===== config.mk =====
export PLATFORM = ihp-sg13g2
export DESIGN_NAME = vec_logger
export DESIGN_NICKNAME = d
export VERILOG_FILES = /design/src/rtl/vec_logger.sv
export SDC_FILE = /design/constraint.sdc
export NUM_CORES = 1
export LEC_CHECK = 0
export BUFFER_PORTS_ARGS = -buffer_cell sg13g2_buf_2
export CORE_UTILIZATION = 30
export CTS_CLUSTER_DIAMETER = 120
export DETAILED_ROUTE_END_ITERATION = 12
export MAX_ROUTING_LAYER = Metal4
export PLACE_DENSITY = 0.49
export SLEW_MARGIN = 10
export SYNTH_ARGS = -nofsm -noshare
export SYNTH_HDL_FRONTEND = slang
export SYNTH_SLANG_ARGS = --single-unit

===== constraint.sdc =====
create_clock -name clk -period 1.8 [get_ports clk]
set_input_delay 0.18 -clock clk [delete_from_list [all_inputs] [get_ports clk]]
set_output_delay 0.18 -clock clk [all_outputs]
set_load 0.05 [all_outputs]

===== src/rtl/vec_logger.sv =====
// Self-test response logger: captures {A,B,Y} tuples with a mismatch flag,
// then streams them out over a valid/ready port in capture order.
module vec_logger #(
  parameter  int AW    = 8,
  parameter  int BW    = 4,
  parameter  int YW    = 8,
  parameter  int DEPTH = 16,
  localparam int RW    = AW + BW + YW + 1,
  localparam int CW    = $clog2(DEPTH + 1)
) (
  input  logic          clk,
  input  logic          reset,
  input  logic          start,
  input  logic          stop,
  input  logic          cap_en,
  input  logic [AW-1:0] a_in,
  input  logic [BW-1:0] b_in,
  input  logic [YW-1:0] y_in,
  input  logic [YW-1:0] y_exp,
  output logic          rd_valid,
  input  logic          rd_ready,
  output logic [RW-1:0] rd_data,
  output logic          rd_last,
  output logic [CW-1:0] count,
  output logic [15:0]   err_count,
  output logic          busy,
  output logic          done
);

  localparam int IW = $clog2(DEPTH);
  localparam logic [CW-1:0] LAST_SLOT = CW'(DEPTH - 1);

  typedef enum logic [1:0] {
    ST_IDLE,
    ST_CAPTURE,
    ST_DRAIN,
    ST_DONE
  } state_t;

  state_t        state_q;
  state_t        state_d;
  logic [RW-1:0] mem [DEPTH];
  logic [CW-1:0] rd_ptr;
  logic [CW-1:0] rd_nxt;
  logic          mm;
  logic          capture;

  assign mm      = (y_in != y_exp);
  assign capture = (state_q == ST_CAPTURE) && cap_en;
  assign rd_nxt  = rd_ptr + CW'(1);

  always_ff @(posedge clk or negedge reset) begin
    if (!reset) state_q <= ST_IDLE;
    else        state_q <= state_d;
  end

  always_comb begin
    state_d = state_q;
    busy    = 1'b0;
    done    = 1'b0;
    case (state_q)
      ST_IDLE, ST_DONE: begin
        if (start) state_d = ST_CAPTURE;
      end
      ST_CAPTURE: begin
        if (cap_en && count == LAST_SLOT)
          state_d = ST_DRAIN;
        else if (stop)
          state_d = (cap_en || count != '0) ? ST_DRAIN : ST_DONE;
      end
      ST_DRAIN: begin
        if (rd_valid && rd_ready && rd_last) state_d = ST_DONE;
      end
      default: state_d = ST_IDLE;
    endcase
    busy = (state_q == ST_CAPTURE) || (state_q == ST_DRAIN);
    done = (state_q == ST_DONE);
  end

  // count doubles as the write pointer: it never reaches DEPTH while capturing
  always_ff @(posedge clk) begin
    if (capture) mem[count[IW-1:0]] <= {mm, a_in, b_in, y_in};
  end

  always_ff @(posedge clk or negedge reset) begin
    if (!reset) begin
      count     <= '0;
      err_count <= '0;
      rd_ptr    <= '0;
      rd_valid  <= 1'b0;
      rd_last   <= 1'b0;
      rd_data   <= '0;
    end else begin
      case (state_q)
        ST_IDLE, ST_DONE: begin
          if (start) begin
            count     <= '0;
            err_count <= '0;
            rd_ptr    <= '0;
          end
        end
        ST_CAPTURE: begin
          if (cap_en) begin
            count <= count + CW'(1);
            if (mm && err_count != '1) err_count <= err_count + 16'd1;
          end
        end
        ST_DRAIN: begin
          // Output stage is registered: the first record is loaded on the
          // cycle after entry, then refilled back-to-back on each transfer.
          if (!rd_valid) begin
            rd_valid <= 1'b1;
            rd_data  <= mem[rd_ptr[IW-1:0]];
            rd_last  <= (rd_ptr == count - CW'(1));
          end else if (rd_ready) begin
            if (rd_last) begin
              rd_valid <= 1'b0;
              rd_last  <= 1'b0;
            end else begin
              rd_ptr  <= rd_nxt;
              rd_data <= mem[rd_nxt[IW-1:0]];
              rd_last <= (rd_nxt == count - CW'(1));
            end
          end
        end
        default: ;
      endcase
    end
  end

endmodule

### Yosys cells after proc, flatten, opt, wreduce, memory -nomap -nowiden

Memory sizes are Yosys's and may differ from the RTL's.
Index checks and enable logic that the tools add are counted.

| word-level totals | value |
|---|---|
| flip-flop bits (word level) | 51 |
| bits in writable memories | 336 |
| output and inout bits | 46 |
| memories kept | 1 |

Memory list:

| memory | depth | width | rd ports | clocked after memory_dff | wr ports | RTL line | source |
|---|---|---|---|---|---|---|---|
| mem | 16 | 21 | 2 | 0 | 1 | 42 | `logic [RW-1:0] mem [DEPTH];` |

| cells by class | value |
|---|---|
| add/sub/neg operators | 4 |
| equality and inequality tests | 18 |
| multiplexer cells | 28 |
| reduce and logical (&&, ||, !) cells | 18 |

Operators by type and width:

| cell | number |
|---|---|
| 2-to-1 mux 21 bit | 3 |
| 2-to-1 mux 16 bit | 3 |
| one-hot mux 16 bit (2 select lines) | 1 |
| 2-to-1 mux 5 bit | 5 |
| one-hot mux 5 bit (2 select lines) | 2 |
| adder 16 x 1 -> 16 bit, second input constant | 1 |
| != test 16 bit, second input constant | 1 |
| != test 2 bit, second input constant | 7 |
| adder 5 x 1 -> 5 bit, second input constant | 2 |
| equality test 5 bit | 2 |
| 2-to-1 mux 1 bit | 9 |
| AND reduction 3 bit | 3 |
| 2-to-1 mux 2 bit | 4 |
| != test 8 bit | 1 |
| one-hot mux 2 bit (3 select lines) | 1 |
| equality test 5 x 4 -> 1 bit, second input constant | 1 |
| logical AND 1 bit | 5 |
| AND reduction 5 bit | 1 |
| nonzero test 5 bit | 1 |
| subtractor 5 x 1 -> 5 bit, second input constant | 1 |
| equality test 2 bit, second input constant | 2 |
| != test 2 x 1 -> 1 bit, second input constant | 2 |
| AND reduction 4 bit | 1 |
| nonzero test 2 bit | 2 |
| 6 further kinds | 7 |

### Logic depth before layout (Yosys ltp)

Gate-level depths: netlist of the first run.

| logic depth | value |
|---|---|
| depth after elaboration | 6 |
| depth in mapped cells | 11 |
| depth with buffers taken out | 6 |

### Least setup slack after synthesis of the first run

No wires, ideal clock.

| timing path | value |
|---|---|
| kind | register to register |
| start point | register err_count[0] |
| end point | register err_count[13] |
| setup time | 0.119 ns |
| arrival | 1.343 ns |
| slack | 0.338 ns |
| stages on the path, launching flop included | 9 |
| buffers on the path | 2 |
| clock period less this slack | 1.462 ns |
| path through | dfrbpq_1 > buf_8 > and3_2 > buf_8 > and4_2 > nand2_2 > nor3_1 > mux2_1 > a21o_1 |

| between the ends | value |
|---|---|
| word-level cells in the longest chain between the ends | 4 |
| elaborated cells on any way between the ends | 8 |

RTL lines:

| what | RTL line | source |
|---|---|---|
| start: declaration | 25 | `output logic [15:0] err_count,` |
| start signal: assignment | 105 | `if (mm && err_count != '1) err_count <= err_count + 16'd1;` |
| adder 16 x 1 -> 16 bit / != test 16 bit (equally long branches) | 105 |  |
| 2-to-1 mux 16 bit / logical AND 1 bit (equally long branches) | 105 |  |
| 2-to-1 mux 16 bit / != test 2 x 1 -> 1 bit (equally long branches) | - |  |
| one-hot mux 16 bit (2 select lines) / AND reduction 4 bit (equally long branches) | - |  |

Parallel ways exist; a longest one is shown, timed or not. The select of a mux whose other input is x is not followed.
A chain may end at the register's enable or synchronous reset.

### Worst setup path in the final report of the first run

| timing path | value |
|---|---|
| start point | register rd_ptr[0] |
| end point | register rd_data[18] |

| between the ends | value |
|---|---|
| word-level cells in the longest chain between the ends | 5 |

RTL lines:

| what | RTL line | source |
|---|---|---|
| start: declaration | 43 | `logic [CW-1:0] rd_ptr;` |
| start signal: assignment | 120 | `rd_ptr <= rd_nxt;` |
| adder 5 x 1 -> 5 bit | 50 | `assign rd_nxt = rd_ptr + CW'(1);` |
| memory (16 x 21 bit) (*) | - |  |
| 2-to-1 mux 21 bit | 116 | `if (rd_last) begin` |
| 2-to-1 mux 21 bit | 115 | `end else if (rd_ready) begin` |
| 2-to-1 mux 21 bit (*) | 111 | `if (!rd_valid) begin` |
| end signal: assignment | 113 | `rd_data <= mem[rd_ptr[IW-1:0]];` |
| end signal: assignment | 121 | `rd_data <= mem[rd_nxt[IW-1:0]];` |
| end: declaration | 22 | `output logic [RW-1:0] rd_data,` |

Every way passes the cells marked *; elsewhere a longest branch is shown, timed or not. The select of a mux whose other input is x is not followed.

==> reports/summary.txt, run 1 <==
PLACEMENT
-----------------------------------------------------------------------------------------------
Number of buffers inserted by port buffering                                                 79
Sum of net half-perimeters after detailed placement                                    69.46 mm
Final estimated routing congestion in global placement                                   0.5605
DP Cell Count                                                                              2187

GLOBAL ROUTING
-----------------------------------------------------------------------------------------------
Global-route wire length before repair                                                 132.6 mm
Number of global-route vias before repair                                                15.76k
Number of antenna violations at the first check in global routing                             0
Total global routing overflow                                                                 0
Maximum number of pins on one net before global-route repair                                  9
All-layer global routing usage                                                           10.26%

FINAL LAYOUT
-----------------------------------------------------------------------------------------------
Share of cells above drive strength 1                                                    12.16%
Antenna fix cells                                                                             0
Area growth from synthesis to final layout                                               13.62%
Final Instance Count excl. Fillers                                                         2254
Number of fill cells in the layout                                                         8158
Net count, final                                                                           2282

OUTCOME
-----------------------------------------------------------------------------------------------
Result of the run                                                                  finished clean

WORST SETUP PATH
-----------------------------------------------------------------------------------------------
Worst setup SP type                                                                        flop
Critical path buffers and inverters                                                           3
Cell chain of the critical path                                                    buf_1, buf_1, buf_1, mux2_1, a22oi_1, a21oi_1, nor4_1, nor4_1
Kind of capture point of the worst setup path                                              flop
RR Startpoint                                                                      rd_ptr[0]$_DFFE_PN0P_
Setup Crit Path Kind                                                                    reg2reg
Depth of the worst register-to-register path                                                  8
Number of gates on the worst path with buffers counted                                        8
Cell mode on critical path                                                                buf_1
End of the worst register-to-register path                                         rd_data[18]$_DFFE_PN0P_
Kind of cell adding the most delay to the critical path                            buffers and inverters
Crit path max-delay cell type                                                          dfrbpq_1
Worst path required time                                                                1970 ps
Register-to-register path setup slack                                                    140 ps
Arrival time worst endpoint                                                             1830 ps
Largest stage delay on the critical path                                                 280 ps
Largest fanout on the critical path                                                           7

POWER
-----------------------------------------------------------------------------------------------
Proportion of power drawn by combinational gates                                          27.4%
LEAKAGE                                                                                 5591 nW
Cell-internal power                                                                    23.83 mW
Relative contribution of sequential cells to total power                                  46.6%
Part of the total power dissipated in the clock network                                   26.1%
Maximum vdd ir drop                                                                   0.01315 V
Share of total power consumed by net switching                                           23.31%
Power density normalized to cell area                                              687.9 nW/um2
Switching power of the nets                                                            7.246 mW

FLOORPLAN
-----------------------------------------------------------------------------------------------
Floorplan core area                                                                  130500 um2
Total number of tap cells                                                                     0
Height of the die                                                                      399.1 um
Die width                                                                              399.1 um
Num rows                                                                                     95
Starting density of the core                                                             30.48%
Number of primary I/O pins                                                                   80
Total die area                                                                       159300 um2

LOGIC SYNTHESIS
-----------------------------------------------------------------------------------------------
Part of the Yosys area used for sequential elements                                      47.68%
Count of distinct cell types in the synthesized netlist                                      40
Area of the mapped netlist                                                            39770 um2
Most frequently used flop master after synthesis                                       dfrbpq_1
Yosys reg bits                                                                              387
Syn avg cell area                                                                     23.61 um2
Number of warnings reported in the yosys synthesis log                                        1
Syn Inst Count                                                                             1684

CTS
-----------------------------------------------------------------------------------------------
Maximum clock path buffer count                                                               3
Skew-Pair Late Insertion Delay                                                           300 ps
CTS Buf Count                                                                                58
TritonCTS clock tree                                                                      built
Clock input transition at the sequential cells of the worst setup and hold paths          30 ps
H-tree Lvls                                                                                   3
Root buf cell                                                                            buf_16
Number of hold buffers added after CTS                                                        0
Clock Sinks                                                                                 387

TIMING
-----------------------------------------------------------------------------------------------
Max Freq                                                                              603.9 MHz
Portion of the clock cycle consumed by the worst path in the final layout                91.99%
Unrepaired setup endpoints after global routing                                           false
Slew at the pin with the worst max-slew slack                                          515.1 ps
Final setup vio count                                                                         0
Post-route setup TNS                                                                       0 ps
Final max-slew violation count                                                                0
Number of endpoints with negative hold slack in the final report                              0
Shortest period the worst path allows                                                   1656 ps
Max transition margin                                                                    79.46%
Clk_skew                                                                               11.59 ps
Number of max-fanout violations in the final report                                           0

DRT
-----------------------------------------------------------------------------------------------
Routed WL per cell                                                                     40.92 um
Post-Route WL                                                                          92.24 mm
Via count                                                                                14.63k
First-pass iteration count of the detailed router                                             5
Detailed-route vias per instance                                                          6.491
Drt first-iter violations                                                                   737
DRC violations left                                                                           0
Detail Route Antenna Nets                                                                     0

WORST HOLD PATH
-----------------------------------------------------------------------------------------------
Min-Delay Path Class                                                                     in2reg
Cell count of the worst hold path                                                             2
Sink of the worst hold path                                                        mem[5][14]$_DFFE_PP_
Worst hold start                                                                        a_in[2]

FLOW RUN
-----------------------------------------------------------------------------------------------
Max Cap Viol                                                                                  0

## power groups by stage
| stage | clock network, mW | logic, mW | registers, mW |
|---|---|---|---|
| final | 8.10 | 8.51 | 14.5 |
| after global routing | 8.48 | 9.05 | 14.6 |
| after CTS | 8.16 | 8.55 | 14.5 |
| after detailed placement | 0 | 8.52 | 14.6 |
| after global placement | 0 | 8.47 | 14.6 |
| after floorplan | 0 | 6.91 | 14.6 |
## per-stage QoR
stage | hold WS (ps) | worst slack, ps | area [um2] | utilization (%) | total power, mW
after CTS | 36.69 | 70.29 | 45160 | 34.61 | 31.20
final | 93.48 | 144.2 | 45180 | 34.63 | 31.08
after global placement | 303.4 | -193.5 | 42160 | 32.31 | 23.03
after floorplan | 277.0 | 337.8 | 42200 | - | 21.56
after global routing | 43.43 | 27.25 | 45180 | 34.63 | 32.16
after detailed placement | 306.1 | -200.0 | 42160 | 32.31 | 23.10
## worst max path at each step
stage | startpoint | endpoint
after floorplan | err_count[0]$_DFFE_PN0P_ | err_count[13]$_DFFE_PN0P_
after global placement | y_in[1] | err_count[5]$_DFFE_PN0P_
after detailed placement | y_in[1] | err_count[5]$_DFFE_PN0P_
after CTS | rd_ptr[1]$_DFFE_PN0P_ | rd_data[7]$_DFFE_PN0P_
after global routing | rd_ptr[1]$_DFFE_PN0P_ | rd_data[7]$_DFFE_PN0P_
final | rd_ptr[0]$_DFFE_PN0P_ | rd_data[18]$_DFFE_PN0P_
## state kept, by name, indices dropped and copies added (netlist names)
signal / flops
mem: 336
err_count: 16
rd_data: 21
count: 5
rd_valid: 1
rd_last: 1
rd_ptr: 5
state_q: 2
## area by class of cell
class / count / area [um2] / share of cell area [%]
sequential: 387 / 18960 / 41.96
multi-input combinational: 1072 / 17340 / 38.38
timing repair buffer: 373 / 3335 / 7.381
clock buffer: 66 / 2994 / 6.626
tie: 336 / 2439 / 5.397
inverter: 20 / 114.3 / 0.2530
## cells by family after synthesis
kind of cell / synth area share (%)
flops: 47.68
compound gates: 5.672
other cells: 0.01825
buf+inv: 8.706
mux: 29.89
simple gates: 7.305
xor+xnor: 0.7301
## synthesized netlist by cell type (11+ instances only)
master      n  area, um2
nor2b_1    11      99.79
buf_2      38      344.7
nand3_1    35      317.5
a21oi_1    59      535.2
a21o_1     14      177.8
nand2_1    64      464.5
o21ai_1    89      807.4
a221oi_1   16      232.2
buf_4      40      580.6
a22oi_1    45      488.2
buf_1      47      341.1
and2_1     16      145.2
nor4_1     16      174.2
inv_1      17      92.53
mux2_1    359       6514
buf_8      69       1628
mux4_1    141       5372
nor3_1     20      181.4
or2_1      17      154.2
nand2b_1   22      199.6
dfrbpq_1  387      18960
nor2_1     82      595.1
## worst reg2reg max path, delay by kind of cell (launching register included)
kind	cells	stage delay, ps
DFF	1	280
and+or+nand+nor	2	270
AOI/OAI and AO/OA	2	190
muxes	1	200
buffers and inverters	3	590
## layer usage
metal	up-vias	routed length (um)	track usage, %	share of wire, %
Metal1	7448	-	-	-
Metal2	6959	47080	17.41	51
Metal3	223	43630	12.68	47
Metal4	0	1537	0.09459	1.7
Metal5	-	0	-	0
## timing repair
item,in CTS,in global routing
resized for setup,0,2
setup endpoints to repair,0,7
setup buffers,0,1
## cell usage in the layout, fill, tap and decap left out, types with 12 or more instances in the layout
| cell type | synthesis | routed |
|---|---|---|
| and2_1 | 16 | 16 |
| nor2_1 | 82 | 81 |
| nor3_1 | 20 | 20 |
| dfrbpq_1 | 387 | 387 |
| nor4_1 | 16 | 16 |
| buf_2 | 38 | 138 |
| a22oi_1 | 45 | 45 |
| nand2_1 | 64 | 64 |
| buf_1 | 47 | 198 |
| mux2_1 | 359 | 359 |
| nand3_1 | 35 | 35 |
| mux4_1 | 141 | 141 |
| or2_1 | 17 | 17 |
| tiehi | 1 | 336 |
| nand2b_1 | 22 | 22 |
| o21ai_1 | 89 | 89 |
| a221oi_1 | 16 | 16 |
| a21o_1 | 14 | 14 |
| a21oi_1 | 59 | 59 |
| buf_4 | 40 | 25 |
| inv_1 | 17 | 17 |
| buf_16 | 10 | 66 |
| buf_8 | 69 | 12 |
(Power assumes the default switching activity.)
==> inputs of run 2 (changes only) <==
--- a/config.mk
+++ b/config.mk
@@ -5,12 +5,14 @@
 export SDC_FILE = /design/constraint.sdc
 export NUM_CORES = 1
 export LEC_CHECK = 0
+export ABC_AREA = 1
 export BUFFER_PORTS_ARGS = -buffer_cell sg13g2_buf_2
-export CORE_UTILIZATION = 30
+export CORE_UTILIZATION = 40
 export CTS_CLUSTER_DIAMETER = 120
 export DETAILED_ROUTE_END_ITERATION = 12
+export GPL_TIMING_DRIVEN = 0
 export MAX_ROUTING_LAYER = Metal4
-export PLACE_DENSITY = 0.49
+export PLACE_DENSITY = 0.61
 export SLEW_MARGIN = 10
 export SYNTH_ARGS = -nofsm -noshare
 export SYNTH_HDL_FRONTEND = slang
==> run 2 against run 1 <==
  * The flow now finishes with violations (design-rule violations, negative setup slack)
  * Sequential power rose by 5%
  * Final area about the same
  * Combinational power is 2% higher
  * Synthesized area decreased by 10%
  * Clock power decreased by 2%
  * Wire length grew 49%
  * Worst setup slack worse by 230 ps
  * Die area fell by 30%
  * First-iteration DRC count increased to 5.1 times the previous value
  * Via count grew 52%
  * Total power grew 2.3%
  * Core utilization up 17 points
  * Critical path type unchanged
  * Largest cell class unchanged
==> reports/summary.txt, run 2 <==
TIMING
-----------------------------------------------------------------------------------------------
Portion of the clock cycle consumed by the worst path in the final layout                104.6%   +13 points
Clk_skew                                                                               28.30 ps   +16.72 ps
Max transition margin                                                                    81.44%   +2.0 points
Final max-slew violation count                                                                0   unchanged
Final setup vio count                                                                         9   +9
Number of endpoints with negative hold slack in the final report                              0   unchanged
Post-layout worst setup margin                                                        -83.03 ps   -227.2 ps
Shortest period the worst path allows                                                   1883 ps   +227.2 ps
Unrepaired setup endpoints after global routing                                            true
Slew at the pin with the worst max-slew slack                                          465.3 ps   -49.84 ps
Max Freq                                                                              531.1 MHz   -12%
Number of max-fanout violations in the final report                                           0   unchanged

CTS
-----------------------------------------------------------------------------------------------
CTS Buf Count                                                                                58   unchanged
H-tree Lvls                                                                                   3   unchanged
Clock input transition at the sequential cells of the worst setup and hold paths          30 ps   about the same
Root buf cell                                                                            buf_16
Number of hold buffers added after CTS                                                        0   unchanged
Skew-Pair Late Insertion Delay                                                           330 ps   +30 ps
Maximum clock path buffer count                                                               3   unchanged
TritonCTS clock tree                                                                      built
Clock Sinks                                                                                 387   unchanged

DRT
-----------------------------------------------------------------------------------------------
Detail Route Antenna Nets                                                                     0   unchanged
First-pass iteration count of the detailed router                                            13   +8
Via count                                                                                22.23k   +52%
Detailed-route vias per instance                                                          7.369   +14%
Routed WL per cell                                                                     45.53 um   +11%
Post-Route WL                                                                          137.4 mm   +49%
Drt first-iter violations                                                                  3762   +410%
DRC violations left                                                                         125   +125

FLOORPLAN
-----------------------------------------------------------------------------------------------
Starting density of the core                                                             40.60%   +10 points
Total die area                                                                       111500 um2   -30%
Height of the die                                                                      333.9 um   -16%
Number of primary I/O pins                                                                   80   unchanged
Floorplan core area                                                                   88030 um2   -33%
Num rows                                                                                     78   -18%
Die width                                                                              333.9 um   -16%
Total number of tap cells                                                                     0   unchanged

GLOBAL ROUTING
-----------------------------------------------------------------------------------------------
Total global routing overflow                                                                 0   unchanged
Global-route wire length before repair                                                 185.9 mm   +40%
All-layer global routing usage                                                           21.33%   +11 points
Maximum number of pins on one net before global-route repair                                  9   unchanged
Number of global-route vias before repair                                                20.50k   +30%
Number of antenna violations at the first check in global routing                             0   unchanged

LOGIC SYNTHESIS
-----------------------------------------------------------------------------------------------
Syn avg cell area                                                                     15.53 um2   -34%
Yosys reg bits                                                                              387   unchanged
Proportion of netlist area held by the largest area contributor                          53.06%   +5.4 points
Count of distinct cell types in the synthesized netlist                                      30   -25%
Cell types with the highest counts after synthesis                                 nand2_1 (409), dfrbpq_1 (387), o21ai_1 (328), a22oi_1 (277), nand3_1 (270)
Yosys top cell by area                                                                 dfrbpq_1
Area of the mapped netlist                                                            35740 um2   -10%
Syn Inst Count                                                                             2301   +37%
Part of the Yosys area used for sequential elements                                      53.06%   +5.4 points
Number of warnings reported in the yosys synthesis log                                        1   unchanged
Most frequently used flop master after synthesis                                       dfrbpq_1
Library cell with the highest instance count after synthesis                            nand2_1
Top cells by area, synth                                                           dfrbpq_1 (53%), a22oi_1 (8.4%), o21ai_1 (8.3%)

FINAL LAYOUT
-----------------------------------------------------------------------------------------------
Max FFs per register                                                                        336   unchanged
Most common cell after layout, fill and taps aside                                      nand2_1
Net count, final                                                                           3043   +33%
Area growth from synthesis to final layout                                               26.29%
Commonest cells after routing, fill and taps aside                                 nand2_1 (407), dfrbpq_1 (379), tiehi (336)
Number of fill cells in the layout                                                         5080   -38%
Share of cells above drive strength 1                                                    13.76%   +1.6 points
Antenna fix cells                                                                             0   unchanged

WORST SETUP PATH
-----------------------------------------------------------------------------------------------
Largest fanout on the critical path                                                           8   +1
Worst path required time                                                                1970 ps   about the same
Setup Crit Path Kind                                                                    reg2reg
Worst setup SP type                                                                        flop
Kind of capture point of the worst setup path                                              flop
Arrival time worst endpoint                                                             2050 ps   +220 ps

WORST HOLD PATH
-----------------------------------------------------------------------------------------------
Min-Delay Path Class                                                                     in2reg

PLACEMENT
-----------------------------------------------------------------------------------------------
Number of buffers inserted by port buffering                                                 77   -2.5%
Minimum setup slack after placement                                                   -758.7 ps   -558.7 ps
Final estimated routing congestion in global placement                                   0.8325   +49%
Sum of net half-perimeters after detailed placement                                    106.7 mm   +54%

POWER
-----------------------------------------------------------------------------------------------
LEAKAGE                                                                                 2935 nW   -48%
Power density normalized to cell area                                              704.5 nW/um2   +2.4%
Maximum vdd ir drop                                                                   0.04788 V   +260%
Total power of the final layout                                                        31.80 mW   +2.3%

FLOW RUN
-----------------------------------------------------------------------------------------------
Max Cap Viol                                                                                  0   unchanged

OUTCOME
-----------------------------------------------------------------------------------------------
Result of the run                                                                  complete, but fails checks
Failing checks                                                                     design-rule violations, negative setup slack

==> run 2: kinds of logic (layout without fill, tap and decap cells) <==
family	Yosys count	in the layout	share of synthesized area, %
flip-flops	387	387	53.06
AND/OR/NAND/NOR	846	846	19.33
other	1	336	0.02031
buffers and inverters	320	701	6.342
multiplexers	16	16	0.8125
AO/OA/AOI/OAI	712	712	19.66
XOR/XNOR	19	19	0.7718
==> run 2: what timing repair did <==
action / CTS / global route
resized for setup: 198 / 188
setup buffers: 21 / 21
pin swaps: 23 / 36
setup endpoints to repair: 318 / 302
==> run 2: path summary, 6_finish.rpt <==
kind,start,end,slack (ps),cells past startpoint
setup / recovery,rd_ptr[2]$_DFFE_PN0P_,rd_data[2]$_DFFE_PN0P_,-80,9
setup reg to reg,rd_ptr[2]$_DFFE_PN0P_,rd_data[2]$_DFFE_PN0P_,-80,9
max in group asynchronous,reset,err_count[1]$_DFFE_PN0P_,980,4
hold / removal,y_in[2],mem[15][2]$_DFFE_PP_,80,3
min in group asynchronous,reset,rd_data[9]$_DFFE_PN0P_,220,2
hold reg to reg,rd_data[18]$_DFFE_PN0P_,rd_data[18]$_DFFE_PN0P_,290,2
==> run 2: layout make-up <==
type / count / area (um2) / area share [%]
multi-input cells: 1593 / 14570 / 32.28
clock inverters: 3 / 19.96 / 0.04422
inverters: 87 / 500.8 / 1.109
plain buffers: 223 / 1914 / 4.241
flip-flops and latches: 387 / 18970 / 42.03
tie cells: 336 / 2439 / 5.402
clock buffers: 65 / 2948 / 6.532
repair buffers: 323 / 3772 / 8.357
==> run 2: critical path, cell delays in order, from the launching register on <==
cell and delay, ps:
dfrbpq_1 220, buf_8 110, buf_8 80, buf_1 210, buf_8 160, o21ai_1 170
a21oi_1 120, nand3b_1 100, nand3_1 390, o21ai_1 100
==> run 2: through the flow <==
step,util [%],hold slack [ps],cell area (um2),cells,setup TNS [ps]
global route,51.28,74.30,45140,3017,-1498
CTS,50.14,48.15,44140,3003,-4.504
detailed placement,45.87,290.2,40380,2920,-68680
floorplan,-,277.0,38180,2636,0
global placement,44.17,289.4,38880,2713,-30480
finish,51.28,76.91,45140,3017,-439.1
==> run 2: report_power, final <==
group	internal (mW)	switching, mW
sequential	14.0	1.18
combinational	2.89	5.81
clock	5.24	2.70
total	22.1	9.70
==> run 2: metal layers <==
layer	vias to the layer above	global-route usage, %	wire [um]
Metal3	2598	27.73	66410
Metal5	-	-	0
Metal4	0	2.553	22780
Metal1	9543	-	-
Metal2	10092	32.03	48190
==> inputs of run 3 (changes only) <==
--- a/config.mk
+++ b/config.mk
@@ -12,7 +12,7 @@
 export DETAILED_ROUTE_END_ITERATION = 12
 export GPL_TIMING_DRIVEN = 0
 export MAX_ROUTING_LAYER = Metal4
-export PLACE_DENSITY = 0.61
+export PLACE_DENSITY = 0.56
 export SLEW_MARGIN = 10
 export SYNTH_ARGS = -nofsm -noshare
 export SYNTH_HDL_FRONTEND = slang
==> run 3 against run 2 <==
  * The run ends with negative setup slack unresolved
  * Critical path depth unchanged
  * Global-route usage up 1.1 points
  * Sequential share of layout area down 0.47 points
  * Wire length up 5.1%
  * Non-clock buffer count down 3
  * Sequential power about the same
  * Fmax about the same
  * Largest power group unchanged
  * Combinational power up 11%
  * Register-to-register slack about the same
  * Sequential cell count unchanged
  * Core utilization up 0.58 points
==> reports/summary.txt, run 3 (synthesized netlist as in run 2, its figures left out) <==
GLOBAL ROUTING
-----------------------------------------------------------------------------------------------
Global-route wire length before repair                                                 192.8 mm   +3.7%
Total global routing overflow                                                                 0   unchanged
Number of global-route vias before repair                                                20.45k   -0.21%
Maximum number of pins on one net before global-route repair                                 11   +2
Number of antenna violations at the first check in global routing                             0   unchanged
All-layer global routing usage                                                           22.47%   +1.1 points

FINAL LAYOUT
-----------------------------------------------------------------------------------------------
Cell area after layout                                                                45650 um2   +1.1%
Area growth from synthesis to final layout                                               27.71%
Antenna fix cells                                                                             0   unchanged
Number of fill cells in the layout                                                         5029   -1.0%
Commonest cells after routing, fill and taps aside                                 nand2_1 (408), dfrbpq_1 (380), tiehi (336)
Max FFs per register                                                                        336   unchanged
Final core utilization                                                                   51.86%   +0.58 points
Net count, final                                                                           3040   -0.099%
Share of cells above drive strength 1                                                    14.27%   +0.52 points
Most common cell after layout, fill and taps aside                                      nand2_1
Multi-input gate area in the final layout                                             14550 um2   -0.17%
FF+latch area                                                                         18970 um2   about the same

POWER
-----------------------------------------------------------------------------------------------
Maximum vdd ir drop                                                                   0.02578 V   -46%
Power density normalized to cell area                                              717.9 nW/um2   +1.9%
LEAKAGE                                                                                 2923 nW   -0.42%
Total power of the final layout                                                        32.77 mW   +3.0%

TIMING
-----------------------------------------------------------------------------------------------
Post-route setup TNS                                                                  -436.8 ps   +2.240 ps
Shortest period the worst path allows                                                   1883 ps   +0.2931 ps
Unrepaired setup endpoints after global routing                                            true
Clk_skew                                                                               8.065 ps   -20.24 ps
Portion of the clock cycle consumed by the worst path in the final layout                104.6%   about the same
Final setup vio count                                                                        10   +1
Number of max-fanout violations in the final report                                           0   unchanged
Final max-slew violation count                                                                0   unchanged
Number of endpoints with negative hold slack in the final report                              0   unchanged
Max transition margin                                                                    81.49%   about the same
Max Freq                                                                              531.0 MHz   about the same
Post-layout worst setup margin                                                        -83.32 ps   -0.2931 ps
Slew at the pin with the worst max-slew slack                                          464.2 ps   -1.076 ps

CTS
-----------------------------------------------------------------------------------------------
Root buf cell                                                                            buf_16
Clock input transition at the sequential cells of the worst setup and hold paths          30 ps   about the same
Skew-Pair Late Insertion Delay                                                           300 ps   -30 ps
TritonCTS clock tree                                                                      built
Clock Sinks                                                                                 387   unchanged
CTS Buf Count                                                                                58   unchanged
Number of hold buffers added after CTS                                                        0   unchanged
Maximum clock path buffer count                                                               3   unchanged
H-tree Lvls                                                                                   3   unchanged

WORST SETUP PATH
-----------------------------------------------------------------------------------------------
RR Startpoint                                                                      rd_ptr[2]$_DFFE_PN0P_
End of the worst register-to-register path                                         rd_data[20]$_DFFE_PN0P_
Largest fanout on the critical path                                                           8   unchanged
Worst setup SP type                                                                        flop
Setup Crit Path Kind                                                                    reg2reg
Worst path required time                                                                1960 ps   about the same
Kind of capture point of the worst setup path                                              flop
Arrival time worst endpoint                                                             2040 ps   about the same
Depth of the worst register-to-register path                                                  9   unchanged
Register-to-register path setup slack                                                    -80 ps   about the same

FLOORPLAN
-----------------------------------------------------------------------------------------------
Total die area                                                                       111500 um2   unchanged
Starting density of the core                                                             40.60%   unchanged
Die width                                                                              333.9 um   unchanged
Total number of tap cells                                                                     0   unchanged
Floorplan core area                                                                   88030 um2   unchanged
Height of the die                                                                      333.9 um   unchanged
Number of primary I/O pins                                                                   80   unchanged
Num rows                                                                                     78   unchanged

DRT
-----------------------------------------------------------------------------------------------
Detail Route Antenna Nets                                                                     0   unchanged
Detailed-route vias per instance                                                          7.379   +0.13%
Via count                                                                                22.23k   -0.0045%
First-pass iteration count of the detailed router                                             8   -5
Drt first-iter violations                                                                  3421   -9.1%
Routed WL per cell                                                                     47.93 um   +5.3%
DRC violations left                                                                           0   -100%
Post-Route WL                                                                          144.4 mm   +5.1%

WORST HOLD PATH
-----------------------------------------------------------------------------------------------
Sink of the worst hold path                                                        mem[15][17]$_DFFE_PP_
Worst hold start                                                                        a_in[5]
Min-Delay Path Class                                                                     in2reg
Cell count of the worst hold path                                                             3   unchanged

PLACEMENT
-----------------------------------------------------------------------------------------------
Number of buffers inserted by port buffering                                                 77   unchanged
Sum of net half-perimeters after detailed placement                                    113.1 mm   +6.1%
Post-DP Area                                                                          40370 um2   about the same
Final estimated routing congestion in global placement                                   0.7634   -8.3%
Minimum setup slack after placement                                                    -1012 ps   -252.8 ps

OUTCOME
-----------------------------------------------------------------------------------------------
Failing checks                                                                     negative setup slack
Result of the run                                                                  complete, but fails checks

FLOW RUN
-----------------------------------------------------------------------------------------------
Max Cap Viol                                                                                  0   unchanged

run 3: cell count changes in the layout (fill, tap and decap cells not counted), sizes merged:
cell | before | now
buf | 611 | 608
inv | 90 | 89
run 3: repair_timing:
action | CTS | global route
setup buffers | 14 | 20
hold endpoints to repair | 0 | 0
pin swaps | 17 | 34
resized for setup | 266 | 194
setup endpoints to repair | 263 | 294
cloned | 0 | 0
run 3: layout make-up:
type,count,share of cell area (%)
buffer,225,5.100
clock buffer,65,6.459
clock inverter,2,0.03577
inverter,87,1.109
multi-input combinational,1593,31.87
sequential,387,41.56
tie,336,5.342
timing repair buffer,318,8.526
run 3: worst max-delay path, cell delays in order, from the launching register on:
cell	delay (ps)
dfrbpq_1	210
inv_1	130
buf_1	210
buf_1	350
a22oi_1	170
nand3_1	70
nand3_1	90
nand3_1	60
nand3_1	330
o21ai_1	100
run 3: how the worst max path moves through the flow:
stage               slack (ps)                      from                         to  cells after the start
finish                     -80     rd_ptr[2]$_DFFE_PN0P_    rd_data[20]$_DFFE_PN0P_                      9
global route               -50     rd_ptr[0]$_DFFE_PN0P_    rd_data[16]$_DFFE_PN0P_                     10
CTS                        -20     rd_ptr[1]$_DFFE_PN0P_    rd_data[17]$_DFFE_PN0P_                     11
detailed placement       -1010     rd_ptr[0]$_DFFE_PN0P_     rd_data[3]$_DFFE_PN0P_                     14
global placement          -690     rd_ptr[0]$_DFFE_PN0P_     rd_data[9]$_DFFE_PN0P_                     12
floorplan                   40  err_count[0]$_DFFE_PN0P_  err_count[10]$_DFFE_PN0P_                     16
run 3: stage by stage:
step | instances | hold slack (ps)
after floorplan | 2636 | 277.0
after global placement | 2713 | 289.5
after detailed placement | 2918 | 291.2
after CTS | 2994 | 84.36
after global routing | 3013 | 91.45
final | 3013 | 113.0
run 3: power breakdown:
group / total (mW) / switching [mW] / internal [mW]
Sequential: 15.1 / 1.10 / 14.0
Clock: 8.02 / 2.77 / 5.25
Combinational: 9.68 / 6.33 / 3.35
Total: 32.8 / 10.2 / 22.6
run 3: routing by layer:
| metal | track usage, % | routed length (um) | vias up |
|---|---|---|---|
| Metal5 | - | 0 | - |
| Metal4 | 2.394 | 21690 | 0 |
| Metal3 | 28.75 | 69230 | 2434 |
| Metal2 | 34.65 | 53490 | 10268 |
| Metal1 | - | - | 9530 |
